===== src/rtl/robot_controller.sv =====
// Step-by-step decision logic for the Mundo robot: one sensor sample in, one action out.
// Left-hand wall following with dirt cleaning, heading tracking and trap latching.
//
// state      | meaning
// SEARCH     | no wall found yet, drive straight until blocked
// FOLLOW     | keeping a wall on the left
// AFTER_LEFT | just turned left around a corner, try to step into the opening
// CLEAN      | busy cleaning, samples refused until the clean timer expires
// HALT       | trap detected, frozen until reset
module robot_controller #(
  parameter int CLEAN_CYCLES = 4,
  parameter int TRAP_TURNS   = 4,
  parameter int CNT_W        = 16
) (
  input  logic             clock,
  input  logic             reset,
  input  logic             sensor_valid,
  input  logic             head,
  input  logic             left,
  input  logic             under,
  output logic             ctrl_ready,
  output logic             action_valid,
  output logic             act_move,
  output logic             act_turn_left,
  output logic             act_turn_right,
  output logic             act_clean,
  output logic [1:0]       heading,
  output logic             trapped,
  output logic [CNT_W-1:0] move_count
);

  typedef enum logic [2:0] {SEARCH, FOLLOW, AFTER_LEFT, CLEAN, HALT} state_t;

  localparam int TW = $clog2(TRAP_TURNS + 1);
  localparam int CW = $clog2(CLEAN_CYCLES + 1);

  localparam logic [1:0] H_N = 2'b00;
  localparam logic [1:0] H_S = 2'b01;
  localparam logic [1:0] H_E = 2'b10;
  localparam logic [1:0] H_W = 2'b11;

  state_t        state;
  state_t        ret_state;
  state_t        nxt_state;
  logic [TW-1:0] turn_cnt;
  logic [CW-1:0] clean_tmr;
  logic          dec_move;
  logic          dec_left;
  logic          dec_right;
  logic          dec_clean;
  logic          accept;
  logic          trap_hit;

  function automatic logic [1:0] rot_right(input logic [1:0] h);
    case (h)
      H_N:     return H_E;
      H_E:     return H_S;
      H_S:     return H_W;
      default: return H_N;
    endcase
  endfunction

  function automatic logic [1:0] rot_left(input logic [1:0] h);
    case (h)
      H_N:     return H_W;
      H_W:     return H_S;
      H_S:     return H_E;
      default: return H_N;
    endcase
  endfunction

  always_comb begin
    dec_move  = 1'b0;
    dec_left  = 1'b0;
    dec_right = 1'b0;
    dec_clean = 1'b0;
    nxt_state = state;
    if (under) begin
      dec_clean = 1'b1;
      nxt_state = CLEAN;
    end else begin
      case (state)
        SEARCH: begin
          if (!head) dec_move = 1'b1;
          else begin
            dec_right = 1'b1;
            nxt_state = FOLLOW;
          end
        end
        FOLLOW: begin
          if (!left) begin
            dec_left  = 1'b1;
            nxt_state = AFTER_LEFT;
          end else if (!head) dec_move = 1'b1;
          else dec_right = 1'b1;
        end
        AFTER_LEFT: begin
          nxt_state = FOLLOW;
          if (!head) dec_move = 1'b1;
          else dec_right = 1'b1;
        end
        default: ;
      endcase
    end
  end

  // Trap fires on the right turn that brings the counter up to TRAP_TURNS.
  assign trap_hit = dec_right && (turn_cnt == TW'(TRAP_TURNS - 1));
  assign accept   = sensor_valid && ctrl_ready;

  always_ff @(posedge clock or posedge reset) begin
    if (reset) begin
      state          <= SEARCH;
      ret_state      <= SEARCH;
      ctrl_ready     <= 1'b1;
      action_valid   <= 1'b0;
      act_move       <= 1'b0;
      act_turn_left  <= 1'b0;
      act_turn_right <= 1'b0;
      act_clean      <= 1'b0;
      heading        <= H_N;
      trapped        <= 1'b0;
      move_count     <= '0;
      turn_cnt       <= '0;
      clean_tmr      <= '0;
    end else begin
      action_valid   <= 1'b0;
      act_move       <= 1'b0;
      act_turn_left  <= 1'b0;
      act_turn_right <= 1'b0;
      act_clean      <= 1'b0;
      case (state)
        CLEAN: begin
          if (clean_tmr != '0) clean_tmr <= clean_tmr - 1'b1;
          else begin
            state      <= ret_state;
            ctrl_ready <= 1'b1;
          end
        end
        HALT: ctrl_ready <= 1'b0;
        default: begin
          if (accept) begin
            action_valid   <= 1'b1;
            act_move       <= dec_move;
            act_turn_left  <= dec_left;
            act_turn_right <= dec_right;
            act_clean      <= dec_clean;
            ctrl_ready     <= 1'b0;
            state          <= trap_hit ? HALT : nxt_state;
            trapped        <= trap_hit;
            if (dec_move) begin
              turn_cnt <= '0;
              if (move_count != '1) move_count <= move_count + 1'b1;
            end
            if (dec_right) begin
              turn_cnt <= turn_cnt + 1'b1;
              heading  <= rot_right(heading);
            end
            if (dec_left) heading <= rot_left(heading);
            if (dec_clean) begin
              ret_state <= state;
              clean_tmr <= CW'(CLEAN_CYCLES);
            end
          end else begin
            ctrl_ready <= 1'b1;
          end
        end
      endcase
    end
  end

endmodule


===== config.mk =====
export PLATFORM = ihp-sg13g2
export DESIGN_NAME = robot_controller
export DESIGN_NICKNAME = d
export VERILOG_FILES = /design/src/rtl/robot_controller.sv
export SDC_FILE = /design/constraint.sdc
export NUM_CORES = 1
export LEC_CHECK = 0
export ABC_AREA = 1
export BUFFER_PORTS_ARGS = -buffer_cell sg13g2_buf_4
export CAP_MARGIN = 10
export CORE_ASPECT_RATIO = 0.8
export CORE_MARGIN = 20
export CORE_UTILIZATION = 56
export DETAILED_ROUTE_END_ITERATION = 10
export GPL_TIMING_DRIVEN = 0
export MAX_ROUTING_LAYER = Metal4
export PLACE_DENSITY_LB_ADDON = 0.25
export SETUP_SLACK_MARGIN = 0.02
export SYNTH_ARGS = -nofsm -noshare
export SYNTH_HDL_FRONTEND = slang
export SYNTH_SLANG_ARGS = --single-unit

===== constraint.sdc =====
create_clock -name clock -period 2.3 [get_ports clock]
set_input_delay 0.345 -clock clock [delete_from_list [all_inputs] [get_ports clock]]
set_output_delay 0.345 -clock clock [all_outputs]
set_load 0.02 [all_outputs]

======== After elaboration in Yosys (flattened, before gate mapping) ========
Cells that the tools add are included.
storage, ports and cells
  input bits .............................. 6
  register bits after elaboration ......... 37
  output and inout bits ................... 25
  logic and storage cells ................. 93
cells by class
  multiplexer cells ....................... 43
  bitwise operators ....................... 2
  equality and inequality tests ........... 13
  reductions and logical operators ........ 19
  $add $sub $neg .......................... 3
operators by type and width
  cell                                                             number
  3-bit two-way mux                                                11
  1-bit two-way mux                                                22
  16-bit by 1-bit adder with 16-bit output, second input constant  1
  16-bit inequality test, second input constant                    1
  2-bit one-hot mux with 3 select lines                            2
  3-bit one-hot mux with 2 select lines                            2
  5-bit inequality test, second input constant                     2
  3-bit by 2-bit == test with 1-bit output, second input constant  3
  3-bit one-hot mux with 3 select lines                            1
  3-bit AND reduction                                              3
  4-bit AND reduction                                              2
  2-bit nonzero test                                               4
  1-bit one-hot mux with 2 select lines                            3
  6-bit AND reduction                                              1
  6-bit nonzero test                                               1
  2-bit == test, second input constant                             2
  2-bit two-way mux                                                2
  2-bit inequality test, second input constant                     2
  2-bit OR reduction                                               2
  3-bit by 1-bit adder with 3-bit output, second input constant    1
  3-bit by 1-bit == test with 1-bit output, second input constant  1
  3-bit == test, second input constant                             1
  3-bit zero test                                                  1
  3-bit nonzero test                                               1
  other kinds (6)                                                  8

======== Logic depth before layout (Yosys ltp) ========
Gate-level depths: netlist (run 1).
  depth after elaboration ................. 8
  mapped depth ............................ 11
  depth with buffers taken out ............ 11

======== Least setup slack after synthesis (run 1) ========
OpenSTA, ideal clock, no wires.
  kind .................................... register to register
  from .................................... reg move_count[0]
  to ...................................... reg move_count[9]
  period minus slack after synthesis ...... 1.726 ns
  data required time ...................... 2.180 ns
  setup slack ............................. 0.574 ns
  cell stages (with the launch flop) ...... 11
  arrival ................................. 1.606 ns
  path through ............................ dfrbpq_1 > nand2_2 > nor3_2 > nand4_1 > nor3_2 > nand4_1 > nor3_2 > nand3_1 > buf_4 > nand3_1 > nand2_1
on the way
  cells in the longest elaborated chain, start to end .. 2
  elaborated cells between the ends (all ways) .. 3
  classes of those cells .................. add/sub (1); eq/ne (1); reduce/logical (1)
RTL lines
  element                                                                           line  RTL
  from (decl)                                                                       29    output logic [CNT_W-1:0] move_count
  from (signal assigned)                                                            153   if (move_count != '1) move_count <= move_count + 1'b1;
  branches (longest 2 deep; another with 16-bit by 1-bit adder with 16-bit output)  n/a
Parallel ways; which one is timed is not known.
A chain may end at the register's enable or synchronous reset.

======== Final worst setup path (run 1) ========
  from .................................... reg move_count[0]
  to ...................................... reg move_count[10]
Same word-level chain as after synthesis.

==> results_dict.tcl, run 1 <==
set metrics [dict create \
    ctsResizeCount 0 \
    ys_seq_area_share_pct 55.0 \
    outcome "finished clean" \
    area_delta_synth_final_pct 21.5 \
    ys_types 21 \
    endpoint_kind "flip-flop" \
    clkPwrFrac_pct 15.9 \
    fmax_ghz 0.474 \
    cts_inserted_buffers 9 \
    io_pins 31 \
    maxSlewViolCount 0 \
    power.internal_w 0.00140 \
    clock_sinks 37 \
    drive_gt1_share_pct 18.3 \
    finalNetCount 273 \
    cts_setup_buffers 0 \
    core_um2 5490 \
    yosys_warnings 1 \
    synth-seq-cells 37 \
    worst_ep_required_time_ns 2.41 \
    die_area_um2 13700 \
    cts_hold_buf 0 \
    grt_overflow 0 \
    floorplan.initialDensity_pct 60.0 \
    drv_cap 0 \
    drt_iter0_markers 81 \
    syn_area_per_cell_um2 15.8 \
    crit_arrival_ns 2.22 \
    grt_max_degree 9 \
    num_antenna_cells 0 \
    syn_inst 209 \
    cts_tree "done" \
    yosys.area.top_type_share_pct 55.0 \
    setup_viol 0 \
    drt-wirelength-per-cell_um 21.4 \
    sequentialPowerShare_pct 62.1 \
    fin_skew_ns 0.00446 \
    crit_fanout 8 \
    period_needed_ns 2.11 \
    maxSlewHeadroom_pct 86.0 \
    place_congestion 0.622 \
    drc_errors 0 \
    die_w_um 126 \
    drt_first_pass_iters 4 \
    grt_pass1_vias 1539 \
    clockBufferDepth 2 \
    min_path_type "reg2reg" \
    antenna_found_initial 0 \
    ir_drop_mv 6.32 \
    p_sw_share_pct 23.9 \
    finalSetupTns_ns 0 \
    die_h_um 109 \
    syn-num-nets 215 \
    htreeDepth 3 \
    synthesis.area_um2 3290 \
    hold_violations 0 \
    portBuffers 30 \
    netlist.top_cell.by_area "dfrbpq_1" \
    grt_usage_pct 8.47 \
    powerDensity_nw_per_um2 459 \
    synth_area_leaders "dfrbpq_1, nand3_1, nand2_1, nor2_1, inv_1" \
    tightestPinTransition_ns 0.352 \
    finalCritPeriodShare_pct 91.6 \
    critPathKind "reg2reg" \
    drt-total-wl_um 5720 \
    crit_path_start_kind "flip-flop" \
    vias_per_cell 5.54 \
    cts_root_buf "buf_4" \
    taps 0 \
    fin_area_um2 4000 \
    combPwrFrac_pct 22.0 \
    drv_fanout 0 \
    num_vias 1484 \
    p_leak_nw 119 \
    dpl-instance-area_um2 3820 \
    ant_nets 0 \
    clock_latency_ns 0.23 \
    num_rows 17 \
    cts.clk_slew.worst_paths_ns 0.04 \
    dp_hpwl_um 4340 \
    grt_pass1_wl_um 9250 \
    p_switching_w 0.000440 \
]
cells in the mapped netlist:
library cell	count
nor2_1	21
a21oi_1	11
nand2_2	1
nor3_2	3
nand2b_1	4
buf_1	1
a221oi_1	1
nor2_2	1
a21o_1	1
dfrbpq_1	37
inv_1	25
nand2_1	31
xor2_1	4
buf_2	1
xnor2_1	7
nand4_1	2
nand3_1	35
o21ai_1	12
buf_4	2
nor2b_1	5
nor3_1	4
worst paths after layout:
path,start,to,slack [ns],cells after the start
worst max-delay path,move_count[0],move_count[10],0.19,13
worst min-delay path,heading[0],heading[0],0.29,1
worst max register to register,move_count[0],move_count[10],0.19,13
worst min register to register,heading[0],heading[0],0.29,1
max in group asynchronous,reset,move_count[3],1.36,5
min in group asynchronous,reset,state[0],0.46,3
sequential cells by signal, indices dropped and copies added (netlist names), 2 cells and up:
register,count
clean_tmr,3
heading,2
move_count,16
ret_state,3
state,3
turn_cnt,3
through the flow:
step                      util [%]  hold slack (ns)  setup slack, ns  instances  power [W]
final                         72.9            0.294            0.192        268    0.00184
after floorplan                  -            0.268            0.574        209    0.00141
after CTS                     72.2            0.296           0.0950        263    0.00185
after detailed placement      69.5            0.284            0.146        251    0.00156
after global routing          72.9            0.308          -0.0191        268    0.00193
after global placement        67.9            0.273            0.318        239    0.00154
area by class of cell:
class	count	area, um^2
clock buffer	9	131
inverter	25	136
buffer	4	45.4
fill	246	1490
timing repair buffer	47	562
clock inverter	3	16.3
multi-input combinational	143	1300
sequential	37	1810
per-layer routing:
layer	vias up	GRT usage [%]	routed length, um
Metal5	-	-	0
Metal4	0	0.0675	123
Metal3	31	9.78	2500
Metal2	624	15.2	3100
Metal1	829	-	-
layout by cell type, fill, tap and decap left out:
cell type,instances
buf_4,41
o21ai_1,12
a21oi_1,11
nor2_1,21
xor2_1,4
nor2_2,1
a21o_1,1
a221oi_1,1
nand2b_1,4
nor2b_1,5
dfrbpq_1,37
xnor2_1,7
nand3_1,35
nand4_1,2
buf_2,3
nor3_2,3
nand2_1,31
buf_1,16
inv_1,28
nand2_2,1
nor3_1,4
cells by family after synthesis:
kind of cell,count (synthesis),synth area share (%)
compound gates,25,7.16
xor+xnor,11,4.85
buf+inv,29,5.51
flops,37,55.0
simple gates,107,27.5
worst max-delay path, cell delays in order (launching register included):
cell and delay [ns]:
dfrbpq_1 0.24, nand2_2 0.10, nor3_2 0.16, nand4_1 0.16
buf_2 0.12, nor3_2 0.15, nand4_1 0.15, buf_2 0.11
nor3_2 0.13, nand3_1 0.24, buf_4 0.14, buf_1 0.14
nand3_1 0.07, nand2_1 0.06
power by group through the flow:
stage | clock (W) | combinational [W] | sequential (W)
finish | 0.000292 | 0.000405 | 0.00114
global route | 0.000325 | 0.000457 | 0.00115
CTS | 0.000300 | 0.000410 | 0.00114
detailed placement | 0 | 0.000406 | 0.00115
global placement | 0 | 0.000389 | 0.00115
floorplan | 0 | 0.000243 | 0.00116
No activity file was read; power rests on OpenSTA's default activity.
==> inputs of run 2 (changes only) <==
- CORE_MARGIN: 20 -> unset
- CTS_CLUSTER_SIZE: unset -> 4
==> results_dict.tcl, run 2 (synthesis results as in run 1) <==
set metrics [dict create \
    num_rows 17 \
    clock_latency_ns 0.23 \
    grt_max_degree 9 \
    drive_gt1_share_pct 17.8 \
    drv_cap 0 \
    vias_per_cell 5.63 \
    dr_wl_metal3_um 2570 \
    cts_tree "done" \
    ir_drop_mv 3.09 \
    drt-total-wl_um 5610 \
    grt_usage_pct 9.36 \
    outcome "finished clean" \
    rr_worst_depth 13 \
    drc_errors 0 \
    metal4_length_um 89 \
    drv_fanout 0 \
    die_h_um 104 \
    drt_first_pass_iters 4 \
    final_common_cell "buf_4" \
    area_delta_synth_final_pct 21.9 \
    antenna_found_initial 0 \
    critPathCapture "move_count[0]" \
    powerDensity_nw_per_um2 457 \
    hp-start "heading[0]" \
    ctsResizeCount 0 \
    dp_hpwl_um 4370 \
    cts_hold_buf 0 \
    clockBufferDepth 2 \
    setup_viol 0 \
    critPathKind "reg2reg" \
    cts_inserted_buffers 9 \
    dp.cells 251 \
    core_um2 5490 \
    reg2reg_slack_ns 0.30 \
    hold_violations 0 \
    floorplan.initialDensity_pct 60.0 \
    crit-reg2reg-launch "move_count[0]" \
    grt_overflow 0 \
    crit_path_start_kind "flip-flop" \
    die_w_um 121 \
    rsz0062_at_grt "no" \
    place_congestion 0.597 \
    htreeDepth 3 \
    finalSetupTns_ns 0 \
    route.layer.metal2.wl_um 2950 \
    largest-register "move_count" \
    io_pins 31 \
    portBuffers 30 \
    final_cells 269 \
    crit_arrival_ns 2.10 \
    p_leak_nw 117 \
    endpoint_kind "flip-flop" \
    drt_iter0_markers 68 \
    grt_pass1_wl_um 9240 \
    worst_ep_required_time_ns 2.41 \
    fin_skew_ns 0.00700 \
    maxSlewHeadroom_pct 87.4 \
    crit_fanout 8 \
    finalNetCount 274 \
    die_area_um2 12500 \
    num_vias 1515 \
    largest_reg_flops 16 \
    grt_pass1_vias 1593 \
    min_path_type "reg2reg" \
    fmax_ghz 0.501 \
    drt-wirelength-per-cell_um 20.8 \
    period_needed_ns 2.00 \
    num_antenna_cells 0 \
    cts_root_buf "buf_4" \
    maxSlewViolCount 0 \
    clock_sinks 37 \
    crit_start "move_count[0]" \
    ant_nets 0 \
    tightestPinTransition_ns 0.316 \
    taps 0 \
    cts.clk_slew.worst_paths_ns 0.04 \
    reg2reg_to "move_count[0]" \
    final_cell_mix "buf_4, dfrbpq_1, nand3_1" \
    finalCritPeriodShare_pct 86.8 \
]
==> run 2: where the power goes <==
group	total (W)	switching, W	internal, W
clock	0.000291	0.000144	0.000147
combinational	0.000402	0.000231	0.000171
sequential	0.00114	0.0000626	0.00108
==> run 2: timing repair <==
item,CTS,global route
endpoints found under the hold margin,0,0
endpoints found under the setup margin,0,10
setup buffers,0,6
==> run 2: worst min path at each step <==
stage	to	slack [ns]	depth (start not counted)
2_1_floorplan	state[2]	0.27	2
3_3_place_gp	heading[0]	0.27	1
3_5_place_dp	heading[0]	0.29	1
4_1_cts	heading[0]	0.30	1
5_1_grt	act_turn_right	0.31	3
6_report	heading[0]	0.30	1
==> run 2: final cells by class <==
type / count / area [um^2]
plain buffers: 4 / 45.4
clock buffers: 9 / 131
clock inverters: 3 / 16.3
fillers: 254 / 1480
inverters: 25 / 136
multi-input cells: 143 / 1300
flip-flops and latches: 37 / 1810
repair buffers: 48 / 573
==> run 2: critical path, cell delays in order, from the launching register on <==
cell      delay, ns
dfrbpq_1       0.24
nand2_2        0.10
nor3_2         0.16
nand4_1        0.21
nor3_2         0.20
nand4_1        0.18
buf_1          0.11
nor3_2         0.12
nand3_1        0.11
buf_4          0.10
buf_4          0.08
buf_1          0.14
nand3_1        0.07
nand2_1        0.06
==> run 2: per-stage QoR <==
step                power, W  setup slack [ns]  hold slack (ns)  cell area [um^2]  utilization, %
global placement     0.00153             0.283            0.272              3730            67.9
floorplan            0.00141             0.574            0.268              3290               -
finish               0.00184             0.303            0.298              4020            73.1
CTS                  0.00185            0.0887            0.304              3960            72.2
detailed placement   0.00156            0.0994            0.293              3820            69.5
global route         0.00194             0.103            0.306              4020            73.1
==> run 2: layer usage <==
| layer | part of all wire [%] | up-vias | global-route usage, % |
|---|---|---|---|
| Metal5 | 0 | - | - |
| Metal4 | 1.6 | 0 | 0 |
| Metal3 | 46 | 20 | 11.8 |
| Metal2 | 53 | 661 | 15.6 |
| Metal1 | - | 834 | - |
==> inputs of run 3 (changes only) <==
- clock period: 2.3 -> 2.1 ns (I/O delays scaled with it)
==> results_dict.tcl, run 3 (synthesis results as in run 1) <==
set metrics [dict create \
    largest_reg_flops 16 \
    num_antenna_cells 0 \
    drive_gt1_share_pct 18.4 \
    floorplan.initialDensity_pct 60.0 \
    drt_iter0_markers 70 \
    core_um2 5490 \
    crit_path_start_kind "flip-flop" \
    final_common_cell "buf_4" \
    cts_hold_buf 0 \
    final_cells 272 \
    io_pins 31 \
    grt_pass1_vias 1612 \
    drv_fanout 0 \
    dp_hpwl_um 4370 \
    ir_drop_mv 2.64 \
    finalNetCount 277 \
    vias_per_cell 5.64 \
    clockBufferDepth 2 \
    drt-wirelength-per-cell_um 21.3 \
    die_w_um 121 \
    grt_usage_pct 9.46 \
    drv_cap 0 \
    finalCritPeriodShare_pct 90.1 \
    die_area_um2 12500 \
    fillers 253 \
    period_needed_ns 1.89 \
    worst_ep_required_time_ns 2.21 \
    cts.clk_slew.worst_paths_ns 0.04 \
    total_power_w 0.00202 \
    grt_max_degree 9 \
    taps 0 \
    drt_first_pass_iters 4 \
    cts_root_buf "buf_4" \
    ant_nets 0 \
    utilization_pct 73.5 \
    grt_overflow 0 \
    place_congestion 0.597 \
    outcome "finished clean" \
    min_path_type "in2reg" \
    maxSlewHeadroom_pct 87.0 \
    maxSlewViolCount 0 \
    cts_inserted_buffers 9 \
    dp.cells 251 \
    num_rows 17 \
    num_vias 1534 \
    powerDensity_nw_per_um2 499 \
    portBuffers 30 \
    crit_fanout 8 \
    crit_arrival_ns 2.00 \
    cts_tree "done" \
    setup_viol 0 \
    grt_pass1_wl_um 9360 \
    htreeDepth 3 \
    drt-total-wl_um 5780 \
    hold_violations 0 \
    clock_latency_ns 0.23 \
    rsz0062_at_grt "no" \
    fin_skew_ns 0.00698 \
    antenna_found_initial 0 \
    fmax_ghz 0.529 \
    die_h_um 104 \
    area_delta_synth_final_pct 22.5 \
    drc_errors 0 \
    final_cell_mix "buf_4, dfrbpq_1, nand3_1" \
    largest-register "move_count" \
    tightestPinTransition_ns 0.325 \
    clock_sinks 37 \
    finalSetupTns_ns 0 \
    p_leak_nw 116 \
    endpoint_kind "flip-flop" \
    critPathKind "reg2reg" \
]
==> run 3: cell types whose count changed in the layout (fill, tap and decap cells not counted) <==
| cell | previous run | this run |
|---|---|---|
| buf_1 | 18 | 20 |
| buf_2 | 1 | 3 |
| buf_4 | 42 | 41 |
| dfrbpq_2 | 0 | 1 |
| dfrbpq_1 | 37 | 36 |
==> run 3: routing by layer <==
layer	vias up	global-route usage [%]	wire length, um
Metal5	-	-	0
Metal4	0	0	87
Metal3	28	11.9	2580
Metal2	668	15.8	3120
Metal1	838	-	-
==> run 3: final timing paths <==
check / from / endpoint / slack, ns / cells after the start
worst max-delay path: move_count[1] / move_count[0] / 0.21 / 12
worst min-delay path: head / act_turn_right / 0.29 / 3
worst max register to register: move_count[1] / move_count[0] / 0.21 / 12
worst min register to register: heading[0] / heading[0] / 0.30 / 1
max in group asynchronous: reset / move_count[2] / 1.19 / 5
min in group asynchronous: reset / state[1] / 0.41 / 3
==> run 3: layout make-up <==
cell class	instances	area [um^2]	area share (%)
Multi-Input combinational cell	143	1300	32.2
Clock buffer	9	131	3.24
Clock inverter	3	16.3	0.405
Sequential cell	37	1810	45.0
Buffer	4	45.4	1.12
Timing Repair Buffer	51	591	14.7
Inverter	25	136	3.37
==> run 3: where the power goes <==
group | total, W | switching [W] | internal, W
Combinational | 0.000441 | 0.000253 | 0.000188
Clock | 0.000321 | 0.000160 | 0.000161
Sequential | 0.00125 | 0.0000688 | 0.00118
==> run 3: critical path, cell delays in order (launching register included) <==
cell,delay (ns)
dfrbpq_1,0.24
nand2_2,0.10
nor3_2,0.18
nand4_1,0.20
nor3_2,0.18
nand4_1,0.14
buf_1,0.11
nor3_2,0.14
nand3_1,0.15
buf_4,0.12
buf_2,0.11
nand3_1,0.05
nand2_1,0.06
==> run 3: timing repair <==
item                                    in CTS  in global routing
pin swaps                                    3                  6
gates resized for setup                      0                  3
setup buffers                                4                  5
endpoints found under the setup margin       8                  8
hold endpoints to repair                     0                  0
==> run 3: metrics by stage <==
stage | setup slack (ns) | area, um^2 | hold WS, ns
final | 0.208 | 4040 | 0.288
after detailed placement | -0.101 | 3820 | 0.293
after floorplan | 0.374 | 3290 | 0.268
after global routing | 0.0422 | 4040 | 0.276
after global placement | 0.0825 | 3730 | 0.272
after CTS | 0.119 | 3990 | 0.276
